File: config.mk
export PLATFORM = asap7
export DESIGN_NAME = shift_add_mult_ctrl
export DESIGN_NICKNAME = d
export VERILOG_FILES = /design/src/rtl/shift_add_mult_ctrl.sv
export SDC_FILE = /design/constraint.sdc
export NUM_CORES = 1
export LEC_CHECK = 0
export BUFFER_PORTS_ARGS = -buffer_cell BUFx4_ASAP7_75t_R
export CAP_MARGIN = 20
export CORE_AREA = 1 1 7.5 7.7
export CORNER = TC
export DETAILED_ROUTE_END_ITERATION = 6
export DIE_AREA = 0 0 8.5 8.7
export GPL_TIMING_DRIVEN = 0
export MAX_ROUTING_LAYER = M5
export PLACE_DENSITY = 0.69
export SYNTH_ARGS = -nofsm -noshare
export SYNTH_HDL_FRONTEND = slang
export SYNTH_SLANG_ARGS = --single-unit
File: constraint.sdc
# times in ps, capacitances in fF
create_clock -name clk -period 240 [get_ports clk]
set_clock_uncertainty 10 [all_clocks]
set_input_delay 12 -clock clk [delete_from_list [all_inputs] [get_ports clk]]
set_output_delay 12 -clock clk [all_outputs]
set_load 5 [all_outputs]
File: src/rtl/shift_add_mult_ctrl.sv
// Sequential unsigned shift-and-add multiplier controller that time-shares one external adder.
// Optional feature: define ZERO_BYPASS_EN to finish zero-operand requests without iterating.
module shift_add_mult_ctrl #(
    parameter int WIDTH = 4
) (
    input  logic                 clk,
    input  logic                 rst_n,
    input  logic                 start,
    input  logic [WIDTH-1:0]     multiplicand,
    input  logic [WIDTH-1:0]     multiplier,
    output logic                 busy,
    output logic                 done,
    output logic [2*WIDTH-1:0]   product,
    output logic [WIDTH-1:0]     add_a,
    output logic [WIDTH-1:0]     add_b,
    input  logic [WIDTH-1:0]     add_sum,
    input  logic                 add_cout
);

    localparam int CNT_W = $clog2(WIDTH + 1);
    localparam logic [CNT_W-1:0] LAST_ITER = CNT_W'(WIDTH - 1);

    typedef enum logic [1:0] {
        IDLE = 2'd0,
        RUN  = 2'd1,
        DONE = 2'd2
    } state_t;

    state_t               state_q;
    logic [WIDTH-1:0]     a_q;
    logic [WIDTH-1:0]     q_q;
    logic [WIDTH-1:0]     m_q;
    logic [CNT_W-1:0]     cnt_q;
    logic [2*WIDTH-1:0]   product_q;
    logic                 done_q;
    logic                 busy_q;

    logic [2*WIDTH-1:0]   shift_d;
    logic                 bypass_d;

    // One iteration: take the adder result and shift {C,A,Q} right by one bit.
    assign shift_d = {add_cout, add_sum, q_q[WIDTH-1:1]};

`ifdef ZERO_BYPASS_EN
    assign bypass_d = (multiplicand == '0) || (multiplier == '0);
`else
    assign bypass_d = 1'b0;
`endif

    // The adder is only fed during RUN so its result is never consumed in other states.
    assign add_a = (state_q == RUN) ? a_q : '0;
    assign add_b = ((state_q == RUN) && q_q[0]) ? m_q : '0;

    assign busy    = busy_q;
    assign done    = done_q;
    assign product = product_q;

    always_ff @(posedge clk or negedge rst_n) begin
        if (!rst_n) begin
            state_q   <= IDLE;
            a_q       <= '0;
            q_q       <= '0;
            m_q       <= '0;
            cnt_q     <= '0;
            product_q <= '0;
            done_q    <= 1'b0;
            busy_q    <= 1'b0;
        end else begin
            done_q <= 1'b0;
            case (state_q)
                IDLE: begin
                    if (start) begin
                        busy_q <= 1'b1;
                        if (bypass_d) begin
                            product_q <= '0;
                            done_q    <= 1'b1;
                            state_q   <= DONE;
                        end else begin
                            m_q     <= multiplicand;
                            q_q     <= multiplier;
                            a_q     <= '0;
                            cnt_q   <= '0;
                            state_q <= RUN;
                        end
                    end
                end
                RUN: begin
                    {a_q, q_q} <= shift_d;
                    cnt_q      <= cnt_q + 1'b1;
                    if (cnt_q == LAST_ITER) begin
                        product_q <= shift_d;
                        done_q    <= 1'b1;
                        state_q   <= DONE;
                    end
                end
                DONE: begin
                    busy_q  <= 1'b0;
                    state_q <= IDLE;
                end
                default: begin
                    busy_q  <= 1'b0;
                    state_q <= IDLE;
                end
            endcase
        end
    end

endmodule

# ---- After elaboration in Yosys (flattened, before gate mapping)
# Index checks and enable logic that the tools add are counted.
dict set report word_totals {
  mem_bits_ro 0
  latchBits 0
  regBits 27
  mem_bits_rw 0
  memories 0
}
dict set report classes {
  shifts 0
  mul 0
  bitwise_logic 1
  eq_ne 4
  n_div 0
  n_reduce_logical 8
  add_sub_neg 1
  magnitude_cmp 0
  mux 15
}
# op n
set op_table {}
lappend op_table {{$mux 4} 4}
lappend op_table {{$pmux 4 s2} 2}
lappend op_table {{$reduce_and 2->1} 5}
lappend op_table {{$pmux 3 s2} 1}
lappend op_table {{$mux 2} 2}
lappend op_table {{$pmux 2 s2} 1}
lappend op_table {{$add 3x1->3 const B} 1}
lappend op_table {{$eq 3x2->1 const B} 1}
lappend op_table {{$mux 1} 3}
lappend op_table {{$mux 3} 1}
lappend op_table {{$eq 2x1->1 const B} 1}
lappend op_table {{$logic_not 2->1} 1}
lappend op_table {{$ne 2x1->1 const B} 1}
lappend op_table {{$ne 2x2->1 const B} 1}
lappend op_table {{$pmux 1 s2} 1}
lappend op_table {{$reduce_bool 2->1} 1}
lappend op_table {{$logic_and 1x1->1} 1}
lappend op_table {{$not 1->1} 1}

# ---- Logic depth before layout (Yosys ltp)
# Gate-level depths: netlist of run 1.
dict set report logic_depth {
  word_depth 3
  ltp_mapped 6
  ltp_nobuf 4
}

# ---- Least setup slack after synthesis of run 1
# OpenSTA, ideal clock, no wires.
dict set report synth_path {
  path_type {register -> register}
  from {register cnt_q[1]}
  to {register product_q[0], in the netlist product[0]}
  synth_period_minus_slack_ps 222.8
  path_slack_ps 17.2
  t_required_ps 211.0
  setup_ps 19.0
  t_arrival_ps 193.9
  path_stages_with_launch 6
  path_buffers 1
  path_cell_list {DFFASRHQNx1 > OR2x2 > OR4x1 > BUFx6f > INVx4 > OA21x2}
}
dict set report synth_between {
  elab_chain_cells 2
}
# element line
set synth_rtl {}
lappend synth_rtl {{start, declared} 33} ;# logic [CNT_W-1:0] cnt_q;
lappend synth_rtl {{start signal, assigned} 89} ;# cnt_q <= cnt_q + 1'b1;
lappend synth_rtl {{$eq 3x2->1} 90} ;# if (cnt_q == LAST_ITER) begin
lappend synth_rtl {{$reduce_and 2->1 (no line)} -}
lappend synth_rtl {{end signal, assigned} 91} ;# product_q <= shift_d;
lappend synth_rtl {{end, declared} 34} ;# logic [2*WIDTH-1:0] product_q;
# Every way passes these cells.
# A chain may end at the register's enable or synchronous reset.

# ---- Worst setup path in the final report of run 1
dict set report layout_path {
  from {register state_q[0]}
  to {output port add_b[0]}
}
dict set report layout_between {
  elab_chain_cells 3
}
# element line
set layout_rtl {}
lappend layout_rtl {{start, declared} 29} ;# state_t state_q;
lappend layout_rtl {{start signal, assigned} 60} ;# state_q <= IDLE;
lappend layout_rtl {{start signal, assigned} 77} ;# state_q <= DONE;
lappend layout_rtl {{start signal, assigned} 83} ;# state_q <= RUN;
lappend layout_rtl {{$eq 2x1->1} 52} ;# assign add_b = ((state_q == RUN) && q_q[0]) ? m_q : '0;
lappend layout_rtl {{$logic_and 1x1->1} 52}
lappend layout_rtl {{$mux 4} 52}
lappend layout_rtl {{end, declared} 15} ;# output logic [WIDTH-1:0] add_b,
# Every way passes these cells.

==> out/results.md, run 1 <==
Route
• detailed-route via count: 1,426
• per-cell via count in the routed design: 5.341
• wire length on M3: 181 um
• Routed M2 length: 139 um
• number of DRC markers in iteration 0: 21
• count of antenna-violating nets left after detailed routing: 0
• Routed WL per cell: 1.404 um
• detailed-router iteration count before antenna repair: 2
• DRC errors left: 0
• total wire length after detailed routing: 375 um
• M4 Wirelength: 32 um

Final layout
• signed area change from the synthesized netlist to the final layout: 49.01%
• layout cell share with drive strength beyond 1: 44.75%
• end-of-flow core utilization: 65.79%
• commonest cells after routing, fill and taps aside: DFFASRHQNx1_ASAP7_75t_R (27), TIEHIx1_ASAP7_75t_R (27), BUFx2_ASAP7_75t_R (25), BUFx4_ASAP7_75t_R (25), INVx1_ASAP7_75t_R (22)
• area of combinational cells with multiple inputs: 6.328 um2
• register area: 10.24 um2
• filler cell count: 219
• Layout Nets: 236
• ANT cells: 0

Pwr
• total internal power: 0.4833 mW
• overall power: 0.7859 mW
• switching share of power: 38.50%
• portion of total power attributed to combinational logic: 60.9%
• Max rail drop VDD: 5.187 mV
• total power density per cell area: 28,690 mW/mm2
• leakage power: 21.07 nW
• Seq pwr share: 31.9%
• proportion of power drawn by the clock network: 7.1%
• switching component of the power: 0.3026 mW

GRT
• total routing resource utilization after global routing: 8.531%
• number of global-route vias before repair: 1,394
• grt M4 use: 2.040%
• M2 Track Usage GR: 13.59%
• largest net degree at the start of global routing: 28
• wire length of the first global-routing pass: 611 um
• GRT Max-Usage Layer: M2
• residual overflow from global routing: 0
• global routing usage on M3: 13.45%

Critical path
• Setup CP Type: flop to output port
• crit end category: output port
• worst endpoint data arrival time: 232 ps
• maximum fanout encountered on the critical timing path: 4
• WP data required: 218 ps
• Startpoint Class: flop

Hold path
• Hold/Removal Path Class: primary input to async pin

Timing
• hold violation count in the final report: 6
• setup repair after global routing missed its margin: true
• Achievable Freq: 3939 MHz
• final worst slack: -13.84 ps
• final-report setup violation count: 8
• final critical path time including I/O delays and setup: 253.8 ps
• final-report max-slew violation count: 0
• Least-Margin Pin Slew: 116.7 ps
• Fin Hold WS: -1.494 ps
• tightest slew margin relative to the limit: 63.55%
• share of the clock period used by the worst path: 105.8%

Synthesis
• flip-flop and latch count after synthesis: 27
• Warnings, synthesis: 1
• number of distinct library cells after synthesis: 21
• average cell area after synthesis: 0.1436 um2
• Seq/Total Area, Yosys: 55.67%
• Cells after Synth: 128
• mapped cell area: 18.39 um2

Floorplanning
• Die Y-Extent: 8.700 um
• overall die area: 73.95 um2
• Die Wd: 8.500 um
• Ports: 34
• number of rows in the core area: 24
• core area: 41.64 um2
• effective utilization at floorplan: 44.15%

Placed design
• hpwl dp: 257.2 um
• Port-buffer cells: 33
• Placement Setup Slack: 5.384 ps
• weighted congestion at the end of routability-driven global placement: 0.5426

Clocking
• clock buffers created by TritonCTS: 3
• maximum buffer depth of the clock tree: 2
• H-tree depth: 1
• clock tree from TritonCTS: built
• clock transition at the registers of the reported paths: 44 ps
• clock latency reported for the late side of the worst-skew pair: 51 ps
• root buf cell: BUFx2_ASAP7_75t_R
• clk sinks: 27

Run status
• violated checks: hold timing, setup timing
• run status: finished with violations

Job
• MaxCap Viol Count: 0

[state kept, by name (all words and copies together) (netlist names)]
| signal | count |
|---|---|
| a_q | 4 |
| busy | 1 |
| cnt_q | 3 |
| done | 1 |
| m_q | 4 |
| product | 8 |
| q_q | 4 |
| state_q | 2 |
[cells in the mapped netlist]
library cell | count | area, um2
OR3x1_ASAP7_75t_R | 1 | 0.08748
BUFx3_ASAP7_75t_R | 1 | 0.08748
NOR2x1_ASAP7_75t_R | 13 | 1.137
AND2x2_ASAP7_75t_R | 4 | 0.3499
OR4x1_ASAP7_75t_R | 1 | 0.1021
AO21x2_ASAP7_75t_R | 3 | 0.3062
DFFASRHQNx1_ASAP7_75t_R | 27 | 10.24
TIEHIx1_ASAP7_75t_R | 1 | 0.04374
AO22x1_ASAP7_75t_R | 1 | 0.1312
INVx4_ASAP7_75t_R | 1 | 0.08748
BUFx2_ASAP7_75t_R | 4 | 0.2916
BUFx4f_ASAP7_75t_R | 1 | 0.1166
AO32x1_ASAP7_75t_R | 4 | 0.4666
INVx2_ASAP7_75t_R | 1 | 0.05832
OAI21x1_ASAP7_75t_R | 1 | 0.1166
AND3x1_ASAP7_75t_R | 12 | 1.050
BUFx6f_ASAP7_75t_R | 1 | 0.1458
OR2x2_ASAP7_75t_R | 7 | 0.6124
OA21x2_ASAP7_75t_R | 8 | 0.8165
AO21x1_ASAP7_75t_R | 13 | 1.137
INVx1_ASAP7_75t_R | 23 | 1.006
[timing repair]
| action | in CTS | in global routing |
|---|---|---|
| setup endpoints to repair | 15 | 8 |
| gates resized for setup | 24 | 6 |
| gates cloned | 0 | 1 |
| hold buffers | 20 | 0 |
| setup buffers | 6 | 2 |
| endpoints found under the hold margin | 41 | 0 |
| pin swaps | 2 | 1 |
[metrics by stage]
step	TNS, ps	cells	hold slack (ps)	area (um2)
CTS	-99.91	265	0.3393	27.12
finish	-88.91	267	-1.494	27.40
global route	-147.9	267	1.340	27.40
floorplan	0	154	-19.16	19.52
global placement	0	235	17.25	24.29
detailed placement	0	235	17.24	24.29
[critical path, cell delays in order, from the launching register on]
cell	delay (ps)
DFFASRHQNx1_ASAP7_75t_R	73
BUFx6f_ASAP7_75t_R	25
OR3x2_ASAP7_75t_R	43
NOR2x1_ASAP7_75t_R	17
BUFx6f_ASAP7_75t_R	22
[cells by family (layout without fill, tap and decap cells)]
logic type      after synthesis  count (layout)  share of synthesized area [%]
other cells                   1              27                         0.2379
flops                        27              27                          55.67
buf+inv                      32              97                          9.754
simple gates                 38              38                          18.16
compound gates               30              30                          16.18
[routing by layer]
layer | part of all wire (%) | up-vias
M7 | 0 | -
M6 | 0 | 0
M5 | 5.9 | 0
M4 | 8.5 | 26
M3 | 48 | 85
M2 | 37 | 756
M1 | - | 559
[worst paths after layout]
check / from / to / slack, ps / cells after the start
max: state_q[0] / add_b[0] / -14 / 4
min: rst_n / product[7] / -1 / 3
max reg2reg: state_q[0] / cnt_q[1] / 5 / 7
min reg2reg: a_q[3] / a_q[3] / 56 / 2
max in group asynchronous: rst_n / m_q[3] / 193 / 3
min in group clk: multiplier[3] / q_q[3] / 3 / 4
[final cells by class]
| class | count | area share (%) |
|---|---|---|
| Sequential cell | 27 | 37.36 |
| Multi-Input combinational cell | 68 | 23.10 |
| Buffer | 6 | 2.608 |
| Clock buffer | 4 | 1.064 |
| Tap cell | 48 | 5.109 |
| Timing Repair Buffer | 61 | 21.66 |
| Inverter | 25 | 4.470 |
| Timing Repair inverter | 1 | 0.3193 |
| Tie cell | 27 | 4.311 |
[power groups by stage]
stage | registers (mW) | logic, mW | clock network [mW]
after floorplan | 0.255 | 0.310 | 0
after global placement | 0.258 | 0.410 | 0
after detailed placement | 0.259 | 0.414 | 0
after CTS | 0.251 | 0.470 | 0.0565
after global routing | 0.254 | 0.498 | 0.0604
final | 0.251 | 0.479 | 0.0559
No activity file was read; power rests on OpenSTA's default activity.
==> run 2, diff against run 1 <==
- CORE_AREA: 1 1 7.5 7.7 -> 1 1 7.2 8.1
- DIE_AREA: 0 0 8.5 8.7 -> 0 0 8.2 9.1
- PLACE_DENSITY: 0.69 -> 0.68
- SKIP_LAST_GASP: not set -> 1
==> out/results.md, run 2 (synthesized netlist as in run 1, its figures left out) <==
Timing
• final-report max-slew violation count: 0
• final critical path time including I/O delays and setup: 254.9 ps
• final-report setup violation count: 8
• Least-Margin Pin Slew: 119.2 ps
• share of the clock period used by the worst path: 106.2%
• setup repair after global routing missed its margin: true
• final worst slack: -14.94 ps
• Achievable Freq: 3923 MHz
• final sum of negative setup slack: -104.3 ps
• hold violation count in the final report: 0
• tightest slew margin relative to the limit: 62.74%

Floorplanning
• number of rows in the core area: 26
• Ports: 34
• Die Y-Extent: 9.100 um
• overall die area: 74.62 um2
• core area: 43.22 um2
• effective utilization at floorplan: 42.54%
• Die Wd: 8.200 um

Route
• total wire length after detailed routing: 407 um
• wire length on M3: 209 um
• number of DRC markers in iteration 0: 15
• Routed M2 length: 145 um
• Routed WL per cell: 1.502 um
• detailed-route via count: 1,455
• count of antenna-violating nets left after detailed routing: 0
• DRC errors left: 0
• Top Layer Used: M5
• detailed-router iteration count before antenna repair: 4
• M4 Wirelength: 37 um
• per-cell via count in the routed design: 5.369

Clocking
• clock latency reported for the late side of the worst-skew pair: 51 ps
• clock transition at the registers of the reported paths: 45 ps
• H-tree depth: 1
• maximum buffer depth of the clock tree: 2
• clk sinks: 27
• root buf cell: BUFx2_ASAP7_75t_R
• clock buffers created by TritonCTS: 3
• clock tree from TritonCTS: built

Final layout
• Layout Nets: 236
• layout cell share with drive strength beyond 1: 45.66%
• register area: 10.24 um2
• commonest cells after routing, fill and taps aside: BUFx2_ASAP7_75t_R (27), DFFASRHQNx1_ASAP7_75t_R (27), TIEHIx1_ASAP7_75t_R (27)
• ANT cells: 0
• signed area change from the synthesized netlist to the final layout: 50.60%
• Largest register FFs: 8
• end-of-flow core utilization: 64.07%
• area of combinational cells with multiple inputs: 6.459 um2
• filler cell count: 251

Critical path
• worst endpoint data arrival time: 233 ps
• crit end category: output port
• Startpoint Class: flop
• maximum fanout encountered on the critical timing path: 4
• Worst R2R Start: state_q[0]
• slack of the worst reg-to-reg path: 3 ps
• Setup CP Type: flop to output port
• WP data required: 218 ps
• worst flop-to-flop path endpoint: a_q[3]
• number of cells traversed by the worst register-to-register path: 6

GRT
• total routing resource utilization after global routing: 9.189%
• number of global-route vias before repair: 1,468
• residual overflow from global routing: 0
• largest net degree at the start of global routing: 28
• wire length of the first global-routing pass: 646 um

Hold path
• Cells on Worst Hold Path: 4
• worst hold path startpoint: multiplier[3]
• Hold/Removal Path Class: primary input to flop
• capture endpoint of the worst hold path: q_q[3]

Placed design
• hpwl dp: 261.7 um
• Port-buffer cells: 33
• weighted congestion at the end of routability-driven global placement: 0.5441
• Placement Setup Slack: 3.870 ps

Pwr
• portion of total power attributed to combinational logic: 61.2%
• switching share of power: 38.91%
• proportion of power drawn by the clock network: 6.9%
• Seq pwr share: 31.8%
• switching component of the power: 0.3079 mW
• Max rail drop VDD: 4.418 mV
• total power density per cell area: 28,580 mW/mm2
• total internal power: 0.4835 mW
• leakage power: 21.43 nW

Run status
• run status: finished with violations
• violated checks: setup timing

Job
• MaxCap Viol Count: 0

## run 2: cell types whose count changed in the layout (fill, tap and decap cells not counted), sizes merged
cell  change
BUF       -1
INV       +1
## run 2: repair_timing
action | CTS | global route
cloned | 2 | 1
setup endpoints to repair | 14 | 18
hold buffers | 20 | 1
endpoints found under the hold margin | 41 | 1
setup buffers | 4 | 2
gates resized for setup | 27 | 8
pin swaps | 4 | 1
## run 2: worst max path at each step
stage	endpoint	slack (ps)	from	cells past startpoint
after floorplan	product[0]	17	cnt_q[1]	5
after global placement	product[4]	7	cnt_q[1]	5
after detailed placement	product[0]	4	cnt_q[1]	5
after CTS	add_b[0]	-16	state_q[0]	4
after global routing	add_b[3]	-24	state_q[0]	4
final	add_b[0]	-15	state_q[0]	4
## run 2: per-stage QoR
step	hold WS (ps)	area [um2]	cells	power, mW
floorplan	-19.16	19.52	154	0.5653
global placement	16.34	24.41	239	0.6675
detailed placement	16.93	24.41	239	0.6732
CTS	0.6253	27.26	269	0.7760
global route	1.461	27.69	271	0.8176
finish	3.538	27.69	271	0.7914
## run 2: power by group through the flow
stage	Clock [mW]	Combinational, mW	Sequential (mW)
after floorplan	0	0.310	0.255
after global placement	0	0.409	0.258
after detailed placement	0	0.413	0.260
after CTS	0.0557	0.467	0.254
after global routing	0.0592	0.503	0.255
final	0.0550	0.485	0.252
## run 2: worst max-delay path, stage by stage (launching register included)
cell                     delay, ps
DFFASRHQNx1_ASAP7_75t_R         73
BUFx6f_ASAP7_75t_R              25
OR3x2_ASAP7_75t_R               43
NOR2x1_ASAP7_75t_R              17
BUFx6f_ASAP7_75t_R              22
## run 2: final cells by class
| type | count | share of cell area, % |
|---|---|---|
| Multi-Input combinational cell | 68 | 23.33 |
| Tap cell | 52 | 5.477 |
| Timing Repair Buffer | 61 | 21.33 |
| Clock buffer | 4 | 1.053 |
| Sequential cell | 27 | 36.97 |
| Inverter | 25 | 4.529 |
| Tie cell | 27 | 4.265 |
| Buffer | 5 | 2.370 |
| Timing Repair inverter | 2 | 0.6846 |
## run 2: layer usage
layer / vias up / track usage (%)
M1: 559 / -
M2: 809 / 14.04
M3: 75 / 15.22
M4: 12 / 2.605
M5: 0 / 2.461
M6: 0 / -
M7: - / -
==> run 3, diff against run 2 <==
- clock period: 240 -> 320 ps (I/O delays scaled with it)
==> out/results.md, run 3 (synthesized netlist as in run 1, its figures left out) <==
Clocking
• maximum buffer depth of the clock tree: 2
• count of hold buffers inserted by post-cts repair: 20
• clock tree from TritonCTS: built
• Resized Gates After CTS: 0
• clock latency reported for the late side of the worst-skew pair: 51 ps
• clock buffers created by TritonCTS: 3
• root buf cell: BUFx2_ASAP7_75t_R
• buffers inserted during post-CTS setup optimization: 0
• H-tree depth: 1
• clock transition at the registers of the reported paths: 45 ps
• clk sinks: 27

Critical path
• crit end category: output port
• Max stage delay cell, worst path: DFFASRHQNx1_ASAP7_75t_R
• peak per-stage delay on the critical path: 70 ps
• worst endpoint data arrival time: 276 ps
• WP data required: 294 ps
• Startpoint Class: flop
• cell-by-cell trace of the critical path: BUFx3 > INVx1 > BUFx2 > AND3x1 > BUFx4
• Setup CP Type: flop to output port
• maximum fanout encountered on the critical timing path: 10

Timing
• Least-Margin Pin Slew: 118.3 ps
• final sum of negative setup slack: 0 ps
• final-report max-slew violation count: 0
• final worst slack: 17.80 ps
• tightest slew margin relative to the limit: 63.02%
• setup repair after global routing missed its margin: false
• final critical path time including I/O delays and setup: 302.2 ps
• final-report setup violation count: 0
• share of the clock period used by the worst path: 94.44%
• Achievable Freq: 3309 MHz
• Fin Hold WS: 3.084 ps
• hold violation count in the final report: 0

Route
• DRC errors left: 0
• M4 Wirelength: 37 um
• detailed-router iteration count before antenna repair: 3
• total wire length after detailed routing: 370 um
• count of antenna-violating nets left after detailed routing: 0
• number of DRC markers in iteration 0: 6
• Routed M2 length: 132 um
• wire length on M3: 186 um
• Routed WL per cell: 1.407 um
• per-cell via count in the routed design: 5.167
• detailed-route via count: 1,359

Pwr
• overall power: 0.5463 mW
• total power density per cell area: 20,890 mW/mm2
• leakage power: 18.31 nW
• Max rail drop VDD: 3.464 mV

Final layout
• end-of-flow core utilization: 60.53%
• Largest register FFs: 8
• final instance area: 26.16 um2
• commonest cells after routing, fill and taps aside: BUFx4_ASAP7_75t_R (33), BUFx2_ASAP7_75t_R (28), DFFASRHQNx1_ASAP7_75t_R (27), TIEHIx1_ASAP7_75t_R (27), INVx1_ASAP7_75t_R (23)
• ANT cells: 0
• filler cell count: 249
• Layout Nets: 228
• most common library cell in the layout ignoring fill and taps: BUFx4_ASAP7_75t_R
• layout cell share with drive strength beyond 1: 41.71%
• signed area change from the synthesized netlist to the final layout: 42.27%
• non-filler cells in the finished layout: 263

Run status
• run status: complete, no violations

Floorplanning
• Die Y-Extent: 9.100 um
• number of rows in the core area: 26
• effective utilization at floorplan: 42.54%
• core area: 43.22 um2
• Ports: 34
• overall die area: 74.62 um2
• Die Wd: 8.200 um

Hold path
• Hold/Removal Path Class: primary input to async pin

GRT
• total routing resource utilization after global routing: 8.355%
• number of global-route vias before repair: 1,388
• wire length of the first global-routing pass: 596 um
• largest net degree at the start of global routing: 28
• residual overflow from global routing: 0

Placed design
• Placement Setup Slack: 83.87 ps
• weighted congestion at the end of routability-driven global placement: 0.5441
• hpwl dp: 261.7 um
• Port-buffer cells: 33
• placed cell count: 239
• Post-DP Area: 24.41 um2

Job
• MaxCap Viol Count: 0

-- run 3: cell count changes in the layout (fill, tap and decap cells not counted), sizes merged --
cell	previous run	this run
INV	27	25
BUF	70	64
-- run 3: worst paths after layout --
path | startpoint | end | slack [ps] | depth (start not counted)
worst max register to register | cnt_q[1] | product[4] | 72 | 5
worst max-delay path | state_q[0] | add_a[0] | 18 | 5
max in group asynchronous | rst_n | product[2] | 266 | 3
worst min register to register | busy | busy | 56 | 2
min in group clk | start | cnt_q[2] | 7 | 4
worst min-delay path | rst_n | m_q[1] | 3 | 3
-- run 3: final cells by class --
cell class	instances	area [um2]	share of cell area, %
Clock buffer	4	0.2916	1.115
Timing Repair Buffer	53	4.826	18.45
Tap cell	52	1.516	5.797
Inverter	25	1.152	4.404
Buffer	7	0.6415	2.453
Tie cell	27	1.181	4.515
Sequential cell	27	10.24	39.13
Multi-Input combinational cell	68	6.313	24.14
-- run 3: routing by layer --
layer / vias up / share of wire [%] / GRT usage [%]
M1: 543 / - / -
M2: 736 / 36 / 12.70
M3: 69 / 50 / 13.53
M4: 11 / 10 / 2.605
M5: 0 / 3.5 / 2.461
M6: 0 / 0 / -
M7: - / 0 / -
-- run 3: worst max-delay path: cells and delay by family, from the launching register on --
family	cells	cell delay, ps
buffers and inverters	4	122
flip-flops	1	70
AND/OR/NAND/NOR	1	30
-- run 3: power by group --
group          switching [mW]  leakage, nW  internal (mW)
sequential             0.0252         4.67          0.165
combinational           0.161         13.4          0.154
clock                  0.0283        0.273         0.0128
total                   0.214         18.3          0.332
